## src/rtl/serial_subtractor_if.sv

```systemverilog
// Operand/result bundle for the bit-serial subtractor.
// Optional signed-overflow output is controlled by SERIAL_SUB_OVF_EN.
interface serial_subtractor_if #(
  parameter int unsigned W = 4
);
  logic         start;
  logic [W-1:0] A;
  logic [W-1:0] B;
  logic         Bin;
  logic         busy;
  logic         done;
  logic [W-1:0] Diff;
  logic         Bout;
`ifdef SERIAL_SUB_OVF_EN
  logic         ovf;

  modport master (output start, A, B, Bin, input busy, done, Diff, Bout, ovf);
  modport slave  (input start, A, B, Bin, output busy, done, Diff, Bout, ovf);
`else
  modport master (output start, A, B, Bin, input busy, done, Diff, Bout);
  modport slave  (input start, A, B, Bin, output busy, done, Diff, Bout);
`endif
endinterface

```

## src/rtl/serial_subtractor.sv

```systemverilog
// Bit-serial W-bit subtractor: Diff = A - B - Bin, one bit per clock, LSB first.
// Start/busy/done handshake; one result every W+2 cycles at best.
// Define SERIAL_SUB_OVF_EN to add the signed-overflow output ovf.
module serial_subtractor #(
  parameter int unsigned W = 4
) (
  input logic                 clk,
  input logic                 rst_n,
  serial_subtractor_if.slave  bus
);

  localparam int unsigned CntW = (W > 1) ? $clog2(W) : 1;
  localparam logic [CntW-1:0] LastCnt = CntW'(W - 1);

  typedef enum logic [1:0] {StIdle, StRun, StDone} state_e;

  state_e          state_q, state_d;
  logic [W-1:0]    a_sh_q, a_sh_d;
  logic [W-1:0]    b_sh_q, b_sh_d;
  logic [W-1:0]    res_q, res_d;
  logic [W-1:0]    diff_q, diff_d;
  logic [CntW-1:0] cnt_q, cnt_d;
  logic            br_q, br_d;
  logic            bout_q, bout_d;
  logic            a_bit, b_bit, d_bit, br_next;
`ifdef SERIAL_SUB_OVF_EN
  logic            a_msb_q, a_msb_d;
  logic            b_msb_q, b_msb_d;
  logic            ovf_q, ovf_d;
`endif

  // State and datapath registers; reset clears everything, aborting any operation.
  always_ff @(posedge clk or negedge rst_n) begin
    if (!rst_n) begin
      state_q <= StIdle;
      a_sh_q  <= '0;
      b_sh_q  <= '0;
      res_q   <= '0;
      diff_q  <= '0;
      cnt_q   <= '0;
      br_q    <= 1'b0;
      bout_q  <= 1'b0;
`ifdef SERIAL_SUB_OVF_EN
      a_msb_q <= 1'b0;
      b_msb_q <= 1'b0;
      ovf_q   <= 1'b0;
`endif
    end else begin
      state_q <= state_d;
      a_sh_q  <= a_sh_d;
      b_sh_q  <= b_sh_d;
      res_q   <= res_d;
      diff_q  <= diff_d;
      cnt_q   <= cnt_d;
      br_q    <= br_d;
      bout_q  <= bout_d;
`ifdef SERIAL_SUB_OVF_EN
      a_msb_q <= a_msb_d;
      b_msb_q <= b_msb_d;
      ovf_q   <= ovf_d;
`endif
    end
  end

  // Next-state: capture in IDLE, one full-subtractor step per RUN cycle, publish on last bit.
  always_comb begin
    state_d = state_q;
    a_sh_d  = a_sh_q;
    b_sh_d  = b_sh_q;
    res_d   = res_q;
    diff_d  = diff_q;
    cnt_d   = cnt_q;
    br_d    = br_q;
    bout_d  = bout_q;
`ifdef SERIAL_SUB_OVF_EN
    a_msb_d = a_msb_q;
    b_msb_d = b_msb_q;
    ovf_d   = ovf_q;
`endif
    a_bit   = a_sh_q[0];
    b_bit   = b_sh_q[0];
    d_bit   = a_bit ^ b_bit ^ br_q;
    br_next = (~a_bit & b_bit) | (~(a_bit ^ b_bit) & br_q);

    unique case (state_q)
      StIdle: begin
        if (bus.start) begin
          state_d = StRun;
          a_sh_d  = bus.A;
          b_sh_d  = bus.B;
          br_d    = bus.Bin;
          cnt_d   = '0;
`ifdef SERIAL_SUB_OVF_EN
          a_msb_d = bus.A[W-1];
          b_msb_d = bus.B[W-1];
`endif
        end
      end
      StRun: begin
        // Difference bits enter at the MSB so bit 0 lands at the LSB after W shifts.
        res_d  = {d_bit, res_q[W-1:1]};
        a_sh_d = a_sh_q >> 1;
        b_sh_d = b_sh_q >> 1;
        br_d   = br_next;
        cnt_d  = cnt_q + CntW'(1);
        if (cnt_q == LastCnt) begin
          state_d = StDone;
          diff_d  = res_d;
          bout_d  = br_next;
`ifdef SERIAL_SUB_OVF_EN
          // d_bit is the result MSB on the final step.
          ovf_d   = (a_msb_q ^ b_msb_q) & (a_msb_q ^ d_bit);
`endif
        end
      end
      StDone:  state_d = StIdle;
      default: state_d = StIdle;
    endcase
  end

  assign bus.busy = (state_q != StIdle);
  assign bus.done = (state_q == StDone);
  assign bus.Diff = diff_q;
  assign bus.Bout = bout_q;
`ifdef SERIAL_SUB_OVF_EN
  assign bus.ovf  = ovf_q;
`endif

endmodule
```

## src/flat_wrapper.sv

```systemverilog
// flat-port wrapper written by rule: the top's interface ports become plain ports
module serial_subtractor_flat 
#(
  parameter int unsigned W = 4
)
  (clk, rst_n, bus_start, bus_A, bus_B, bus_Bin, bus_busy, bus_done, bus_Diff, bus_Bout);
  serial_subtractor_if #(.W(W)) bus_i ();
  input logic clk;
  input logic rst_n;
  input wire logic [$bits(bus_i.start)-1:0] bus_start;
  input wire logic [$bits(bus_i.A)-1:0] bus_A;
  input wire logic [$bits(bus_i.B)-1:0] bus_B;
  input wire logic [$bits(bus_i.Bin)-1:0] bus_Bin;
  output wire logic [$bits(bus_i.busy)-1:0] bus_busy;
  output wire logic [$bits(bus_i.done)-1:0] bus_done;
  output wire logic [$bits(bus_i.Diff)-1:0] bus_Diff;
  output wire logic [$bits(bus_i.Bout)-1:0] bus_Bout;
  assign bus_i.start = bus_start;
  assign bus_i.A = bus_A;
  assign bus_i.B = bus_B;
  assign bus_i.Bin = bus_Bin;
  assign bus_busy = bus_i.busy;
  assign bus_done = bus_i.done;
  assign bus_Diff = bus_i.Diff;
  assign bus_Bout = bus_i.Bout;
  serial_subtractor #(.W(W)) u_core (.clk(clk), .rst_n(rst_n), .bus(bus_i));
endmodule
```

## config.mk

```make
export PLATFORM = ihp-sg13g2
export DESIGN_NAME = serial_subtractor_flat
export DESIGN_NICKNAME = d
export VERILOG_FILES = /design/src/rtl/serial_subtractor_if.sv /design/src/rtl/serial_subtractor.sv /design/src/flat_wrapper.sv
export SDC_FILE = /design/constraint.sdc
export NUM_CORES = 1
export LEC_CHECK = 0
export ABC_CLOCK_PERIOD_IN_PS = 800
export BUFFER_PORTS_ARGS = -buffer_cell sg13g2_buf_2
export CORE_MARGIN = 30
export CORE_UTILIZATION = 40
export CTS_BUF_LIST = sg13g2_buf_16
export DETAILED_ROUTE_END_ITERATION = 8
export SKIP_CTS_REPAIR_TIMING = 1
export SYNTH_ARGS = -nofsm -noshare
export SYNTH_HDL_FRONTEND = slang
export SYNTH_SLANG_ARGS = --single-unit
```

## constraint.sdc

```tcl
create_clock -name clk -period 0.8 [get_ports clk]
set_input_delay 0.24 -clock clk [delete_from_list [all_inputs] [get_ports clk]]
set_output_delay 0.24 -clock clk [all_outputs]
set_load 0.02 [all_outputs]
```

Word level (Yosys, flattened, before mapping)
Cells that the tools add are included.

word-level totals
  register bits after elaboration = 22
  bits in latches = 0
  memory bits (writable) = 0
  bits in read-only memories = 0
  memories = 0

operators by class
  $add $sub $neg = 1
  $mul = 0
  div/mod/pow operators = 0
  magnitude comparators = 0
  equal/unequal tests = 5
  shifts and indexed selects = 0
  mux-type cells = 11
  bitwise operators = 7
  reduce and logical (&&, ||, !) cells = 6

operators by type and width
  cell                                                              number
  4-bit one-hot mux with 2 select lines                             2
  4-bit 2-to-1 mux                                                  2
  2-bit one-hot mux with 2 select lines                             2
  2-bit 2-to-1 mux                                                  3
  2-bit AND reduction                                               3
  2-bit == test (second input constant)                             2
  2-bit nonzero test                                                2
  2-bit by 1-bit adder with 2-bit output (second input constant)    1
  1-bit AND                                                         2
  2-bit by 1-bit == test with 1-bit output (second input constant)  1
  2-bit logical NOT                                                 1
  2-bit by 1-bit != test with 1-bit output (second input constant)  1
  2-bit != test (second input constant)                             1
  1-bit inverter                                                    2
  1-bit one-hot mux with 2 select lines                             1
  1-bit XOR                                                         2
  1-bit 2-to-1 mux                                                  1
  1-bit bitwise OR                                                  1

Logic depth before layout (Yosys ltp)
Gate-level depths: netlist of run 1.

  depth in word-level cells = 5
  mapped depth = 5
  mapped depth without buffers = 4

Worst setup path after synthesis of run 1
No wires, ideal clock.

  kind = reg-to-reg
  start point = reg u_core.state_q[0]
  end point = reg u_core.bout_q (netlist: u_core.bus.Bout)
  setup time = 122 ps
  data arrival time = 735 ps
  required time = 678 ps
  slack = -57 ps
  cell stages (with the launch flop) = 6
  period minus slack after synthesis = 857 ps
  cells stage by stage = dfrbpq_1 nor2b_2 buf_8 and2_2 buf_8 mux2_1

between the ends
  cells in the longest elaborated chain, start to end = 2

ends and longest elaborated chain
  element                                   RTL line                 source
  start: declaration                        serial_subtractor.sv:17  state_e state_q, state_d;
  start signal: assignment                  serial_subtractor.sv:35  state_q <= StIdle;
  start signal: assignment                  serial_subtractor.sv:49  state_q <= state_d;
  2-bit by 1-bit == test with 1-bit output  serial_subtractor.sv:85  unique case (state_q)
  2-bit AND reduction (no source line)      --
  end signal: assignment                    serial_subtractor.sv:56  bout_q <= bout_d;
  end: declaration                          serial_subtractor.sv:24  logic bout_q, bout_d;

Every way passes these cells.
A chain may end at the register's enable or synchronous reset.

Worst setup path after layout of run 1
  start point = reg u_core.state_q[1]
  end point = out bus_busy

between the ends
  cells in the longest elaborated chain, start to end = 1

ends and longest elaborated chain
  element             RTL line                  source
  2-bit nonzero test  serial_subtractor.sv:121  assign bus.busy = (state_q != StIdle);
  end: declaration    flat_wrapper.sv:14        output wire logic [$bits(bus_i.busy)-1:0] bus_busy;

Every way passes these cells.

==> out/qor.yml, run 1 <==
detailed_routing:
  routed_wl_mm: 3.16
  drt-pass1-iter-count: 4
  drtIter0Drc: 33
  postRouteAntennaNets: 0
  wl_per_cell_um: 25.3
  drc: 0
  viasPerCell: 5.69
  vias: 711
worst_hold_path:
  min_path_type: "reg2reg"
  hold_start: "u_core.a_sh_q[1]"
  min_delay_path_depth: 2
  holdPathEnd: "u_core.a_sh_q[1]"
global_routing:
  grt_start_max_net_pins: 9
  grt_overflow: 0
  first_global_vias: 746
  grt_pass1_wl_mm: 4.83
  track_usage_pct: 2.85
  antenna_found_initial: 0
logic_synthesis:
  synth_flop_cell: "dfrbpq_1"
  syn-num-nets: 97
  syn_area_per_cell_um2: 20.5
  yosysSeqAreaShare_pct: 59.1
  netlist_instances: 85
  yosysMostFrequentCell: "dfrbpq_1"
  yosys_warnings: 1
  synthTopCellsByArea: "dfrbpq_1, mux2_1, a22oi_1"
  yosysTopAreaCell: "dfrbpq_1"
  synth_cell_types: 18
  synth_seq_cells: 21
  netlist_area_um2: 1740
  synthTopCellsByCount: "dfrbpq_1, a22oi_1, mux2_1, o21ai_1, inv_1"
  yosysTopAreaCellShare_pct: 59.1
timing:
  hold_slack_ns: 0.285
  fin_ws_ns: -0.0174
  drv_fanout: 0
  setup-violations-final: 7
  finalSetupTns_ns: -0.0730
  fmaxAchievable_mhz: 1220
  worst_pin_slew_ns: 0.248
  skew_ns: 0.000471
  drv_slew: 0
  final_hold_viol_count: 0
  finalCriticalPeriod_ns: 0.817
  fin_crit_sh_pct: 102
  max-slew-margin-rel_pct: 90.1
  rsz0062_at_grt: "true"
clock_network:
  clk_path_buf_depth: 2
  root_buffer: "buf_16"
  tritoncts: "done"
  clk_latency_ns: 0.13
  h-tree-depth: 2
  clock_sinks: 21
  cts.clk_slew.worst_paths_ns: 0.02
  cts_buffers: 5
floorplanning:
  io_pins: 19
  taps: 0
  floorplan.rows: 17
  initial_core_util_pct: 41.5
  die_area_um2: 15900
  core_um2: 4190
  die_h_um: 126
  die_w_um: 126
finish:
  diodes: 0
  stdcell_count: 125
  nNetsFinal: 136
  fillers: 229
  multi_input_area_um2: 613
  stdcell_area_um2: 2280
  syn_to_final_growth_pct: 30.8
  regArea_um2: 1040
  drive_gt1_share_pct: 28.0
  post-route-util_pct: 54.2
placed_design:
  place_area_um2: 1950
  dp.cells: 111
  numPortBuffers: 18
  place_ws_ns: -0.0376
  gp_congestion: 0.515
  dp_hpwl_mm: 2.35
power_and_ir_drop:
  vdd.ir_drop.worst_v: 0.00629
  p_leak_nw: 138
  powerDensity_nw_per_um2: 2150
  finalPower_mw: 4.90
critical_path:
  cp_max_fo: 7
  critPathRequiredTime_ns: 0.56
  startpoint_type: "flop"
  r2r-end: "u_core.bus.Diff[0]"
  path_class: "reg2out"
  cp-startpoint: "u_core.state_q[1]"
  timing.critical_path.slowest_stage_cell: "dfrbpq_2"
  critPathCaptureType: "output port"
  cpPeakStageDelay_ns: 0.21
  rr_worst_depth: 4
  crit_arrival_ns: 0.58
  r2r_slack_ns: -0.02
  reg2reg_from: "u_core.state_q[1]"
  path_cells: "or2_1 -> buf_2"
status:
  status: "complete, but fails checks"
  violations: "negative setup slack"
job:
  cap_viol_max_count: 0
[state kept, by name (all words and copies together), names as in the netlist]
signal           flops
u_core.res_q         3
u_core.b_sh_q        4
u_core.cnt_q         2
u_core.a_sh_q        4
u_core.br_q          1
u_core.bus.Diff      4
u_core.state_q       2
u_core.bus.Bout      1
[worst max-delay path by stage]
stage / end / slack, ns
2_1_floorplan: u_core.bus.Bout / -0.03
3_3_place_gp: u_core.a_sh_q[3] / -0.03
3_5_place_dp: u_core.br_q / -0.04
4_1_cts: bus_done / -0.12
5_1_grt: u_core.bus.Diff[0] / -0.07
6_report: bus_busy / -0.02
[power by group]
part | total (mW) | internal (mW) | switching, mW
Combinational | 1.32 | 0.700 | 0.620
Sequential | 2.32 | 2.11 | 0.212
Clock | 1.26 | 0.920 | 0.335
[layer usage]
metal	vias to the layer above	share of wire (%)	GRT usage, %	routed length [µm]
Metal5	-	0	0	0
Metal4	0	0.38	0	12
Metal3	4	47	4.91	1470
Metal2	305	53	6.68	1670
Metal1	402	-	-	-
[cells by family (layout without fill, tap and decap cells)]
group	count (synthesis)	in the layout	synth area share, %
simple gates	13	13	6.57
flops	21	21	59.1
buf+inv	11	51	5.84
xor+xnor	2	2	1.67
mux	10	10	10.4
compound gates	28	28	16.3
[cells in the final DEF, fill, tap and decap left out]
cell,instances
buf_2,18
dfrbpq_1,17
a22oi_1,15
buf_1,15
mux2_1,10
o21ai_1,9
inv_1,9
buf_16,5
dfrbpq_2,4
a21oi_1,3
nor2_1,3
nand2_1,3
buf_8,3
nor2b_2,2
xnor2_1,2
or2_1,1
inv_2,1
nor2_2,1
and2_1,1
and2_2,1
a21o_1,1
nor2b_1,1
[worst max-delay path: cells and delay by family, from the launching register on]
kind | cells | cell delay (ns)
flops | 1 | 0.21
simple gates | 1 | 0.13
buf+inv | 1 | 0.11
[final cells by class]
class | count | share of cell area, %
Multi-Input combinational cell | 53 | 27.0
Clock inverter | 3 | 0.718
Inverter | 7 | 1.75
Clock buffer | 5 | 9.97
Timing Repair Buffer | 36 | 15.1
Sequential cell | 21 | 45.5
(Power assumes the default switching activity.)
==> run 2, diff against run 1 <==
- SKIP_CTS_REPAIR_TIMING: 1 -> not set
==> out/qor.yml, run 2 (synthesis results as in run 1) <==
placed_design:
  dp.cells: 111
  numPortBuffers: 18
  dp_hpwl_mm: 2.35
  gp_congestion: 0.515
timing:
  fin_ws_ns: -0.0318
  finalCriticalPeriod_ns: 0.832
  fin_crit_sh_pct: 104
  drv_slew: 0
  drv_fanout: 0
  worst_pin_slew_ns: 0.270
  max-slew-margin-rel_pct: 89.2
  rsz0062_at_grt: "true"
  setup-violations-final: 7
  final_hold_viol_count: 0
  skew_ns: 0.000599
  fmaxAchievable_mhz: 1200
critical_path:
  startpoint_type: "flop"
  critPathCaptureType: "flop"
  cp_max_fo: 6
  critPathRequiredTime_ns: 0.81
  path_class: "reg2reg"
  crit_arrival_ns: 0.85
finish:
  drive_gt1_share_pct: 29.3
  final_common_cell: "buf_2"
  nNetsFinal: 134
  stdcell_count: 123
  post-route-util_pct: 53.9
  multi_input_area_um2: 613
  fillers: 230
  diodes: 0
  regArea_um2: 1040
  final_cell_mix: "buf_2, dfrbpq_1, a22oi_1"
  syn_to_final_growth_pct: 30.0
floorplanning:
  die_h_um: 126
  initial_core_util_pct: 41.5
  die_area_um2: 15900
  floorplan.rows: 17
  core_um2: 4190
  taps: 0
  io_pins: 19
  die_w_um: 126
power_and_ir_drop:
  p_leak_nw: 138
  finalPower_mw: 4.91
  vdd.ir_drop.worst_v: 0.00703
  powerDensity_nw_per_um2: 2170
clock_network:
  hold_buffers: 0
  tritoncts: "done"
  root_buffer: "buf_16"
  cts_buffers: 5
  clk_latency_ns: 0.13
  clk_path_buf_depth: 2
  clock_sinks: 21
  h-tree-depth: 2
  cts.clk_slew.worst_paths_ns: 0.02
status:
  violations: "negative setup slack"
  status: "complete, but fails checks"
detailed_routing:
  viasPerCell: 5.79
  wl_per_cell_um: 26.1
  drtIter0Drc: 37
  routed_wl_mm: 3.22
  drc: 0
  drt-pass1-iter-count: 4
  vias: 712
  postRouteAntennaNets: 0
global_routing:
  grt_pass1_wl_mm: 4.92
  first_global_vias: 756
  grt_overflow: 0
  grt_start_max_net_pins: 9
  antenna_found_initial: 0
  track_usage_pct: 2.90
worst_hold_path:
  min_path_type: "in2reg"
job:
  cap_viol_max_count: 0
## run 2: cell types whose count changed in the layout (fill, tap and decap cells not counted)
cell / delta
buf_1: -3
buf_2: +1
## run 2: per-stage QoR
stage / area, µm² / setup TNS (ns) / hold slack [ns] / setup slack (ns)
after floorplan: 1740 / -0.160 / 0.263 / -0.0320
after global placement: 1950 / -0.106 / 0.277 / -0.0254
after detailed placement: 1950 / -0.169 / 0.283 / -0.0376
after CTS: 2240 / -0.0506 / 0.275 / -0.0215
after global routing: 2260 / -0.564 / 0.284 / -0.0759
final: 2260 / -0.0758 / 0.284 / -0.0318
## run 2: area by class of cell
class / instances / share of cell area [%]
sequential: 21 / 45.8
timing repair buffer: 34 / 14.6
multi-input combinational: 53 / 27.1
inverter: 7 / 1.76
clock buffer: 5 / 10.0
clock inverter: 3 / 0.722
## run 2: path summary, 6_finish.rpt
check | to | slack, ns | from | cells after the start
setup / recovery | u_core.cnt_q[1] | -0.03 | u_core.state_q[0] | 4
hold / removal | u_core.b_sh_q[3] | 0.28 | bus_B[3] | 3
setup reg to reg | u_core.cnt_q[1] | -0.03 | u_core.state_q[0] | 4
hold reg to reg | u_core.a_sh_q[1] | 0.29 | u_core.a_sh_q[1] | 2
max in group asynchronous | u_core.bus.Bout | 0.25 | rst_n | 2
min in group asynchronous | u_core.state_q[0] | 0.35 | rst_n | 1
## run 2: power by group
group / switching (mW) / total, mW / internal, mW
combinational: 0.633 / 1.33 / 0.701
sequential: 0.210 / 2.32 / 2.11
clock: 0.340 / 1.26 / 0.920
## run 2: critical path: stages (launching register included)
cell,delay (ns)
dfrbpq_2,0.19
buf_1,0.09
o21ai_1,0.24
a22oi_1,0.14
inv_1,0.05
## run 2: metal layers
| layer | track usage, % | vias up | routed length [µm] |
|---|---|---|---|
| Metal2 | 6.83 | 307 | 1710 |
| Metal1 | - | 399 | - |
| Metal4 | 0 | 0 | 10 |
| Metal3 | 4.98 | 6 | 1500 |
| Metal5 | 0 | - | 0 |
## run 2: timing repair
| item | 4_1_cts | 5_1_grt |
|---|---|---|
| pin swaps | 2 | 5 |
| setup buffers | 3 | 2 |
| hold endpoints to repair | 0 | 0 |
| endpoints found under the setup margin | 8 | 14 |
| resized for setup | 5 | 4 |
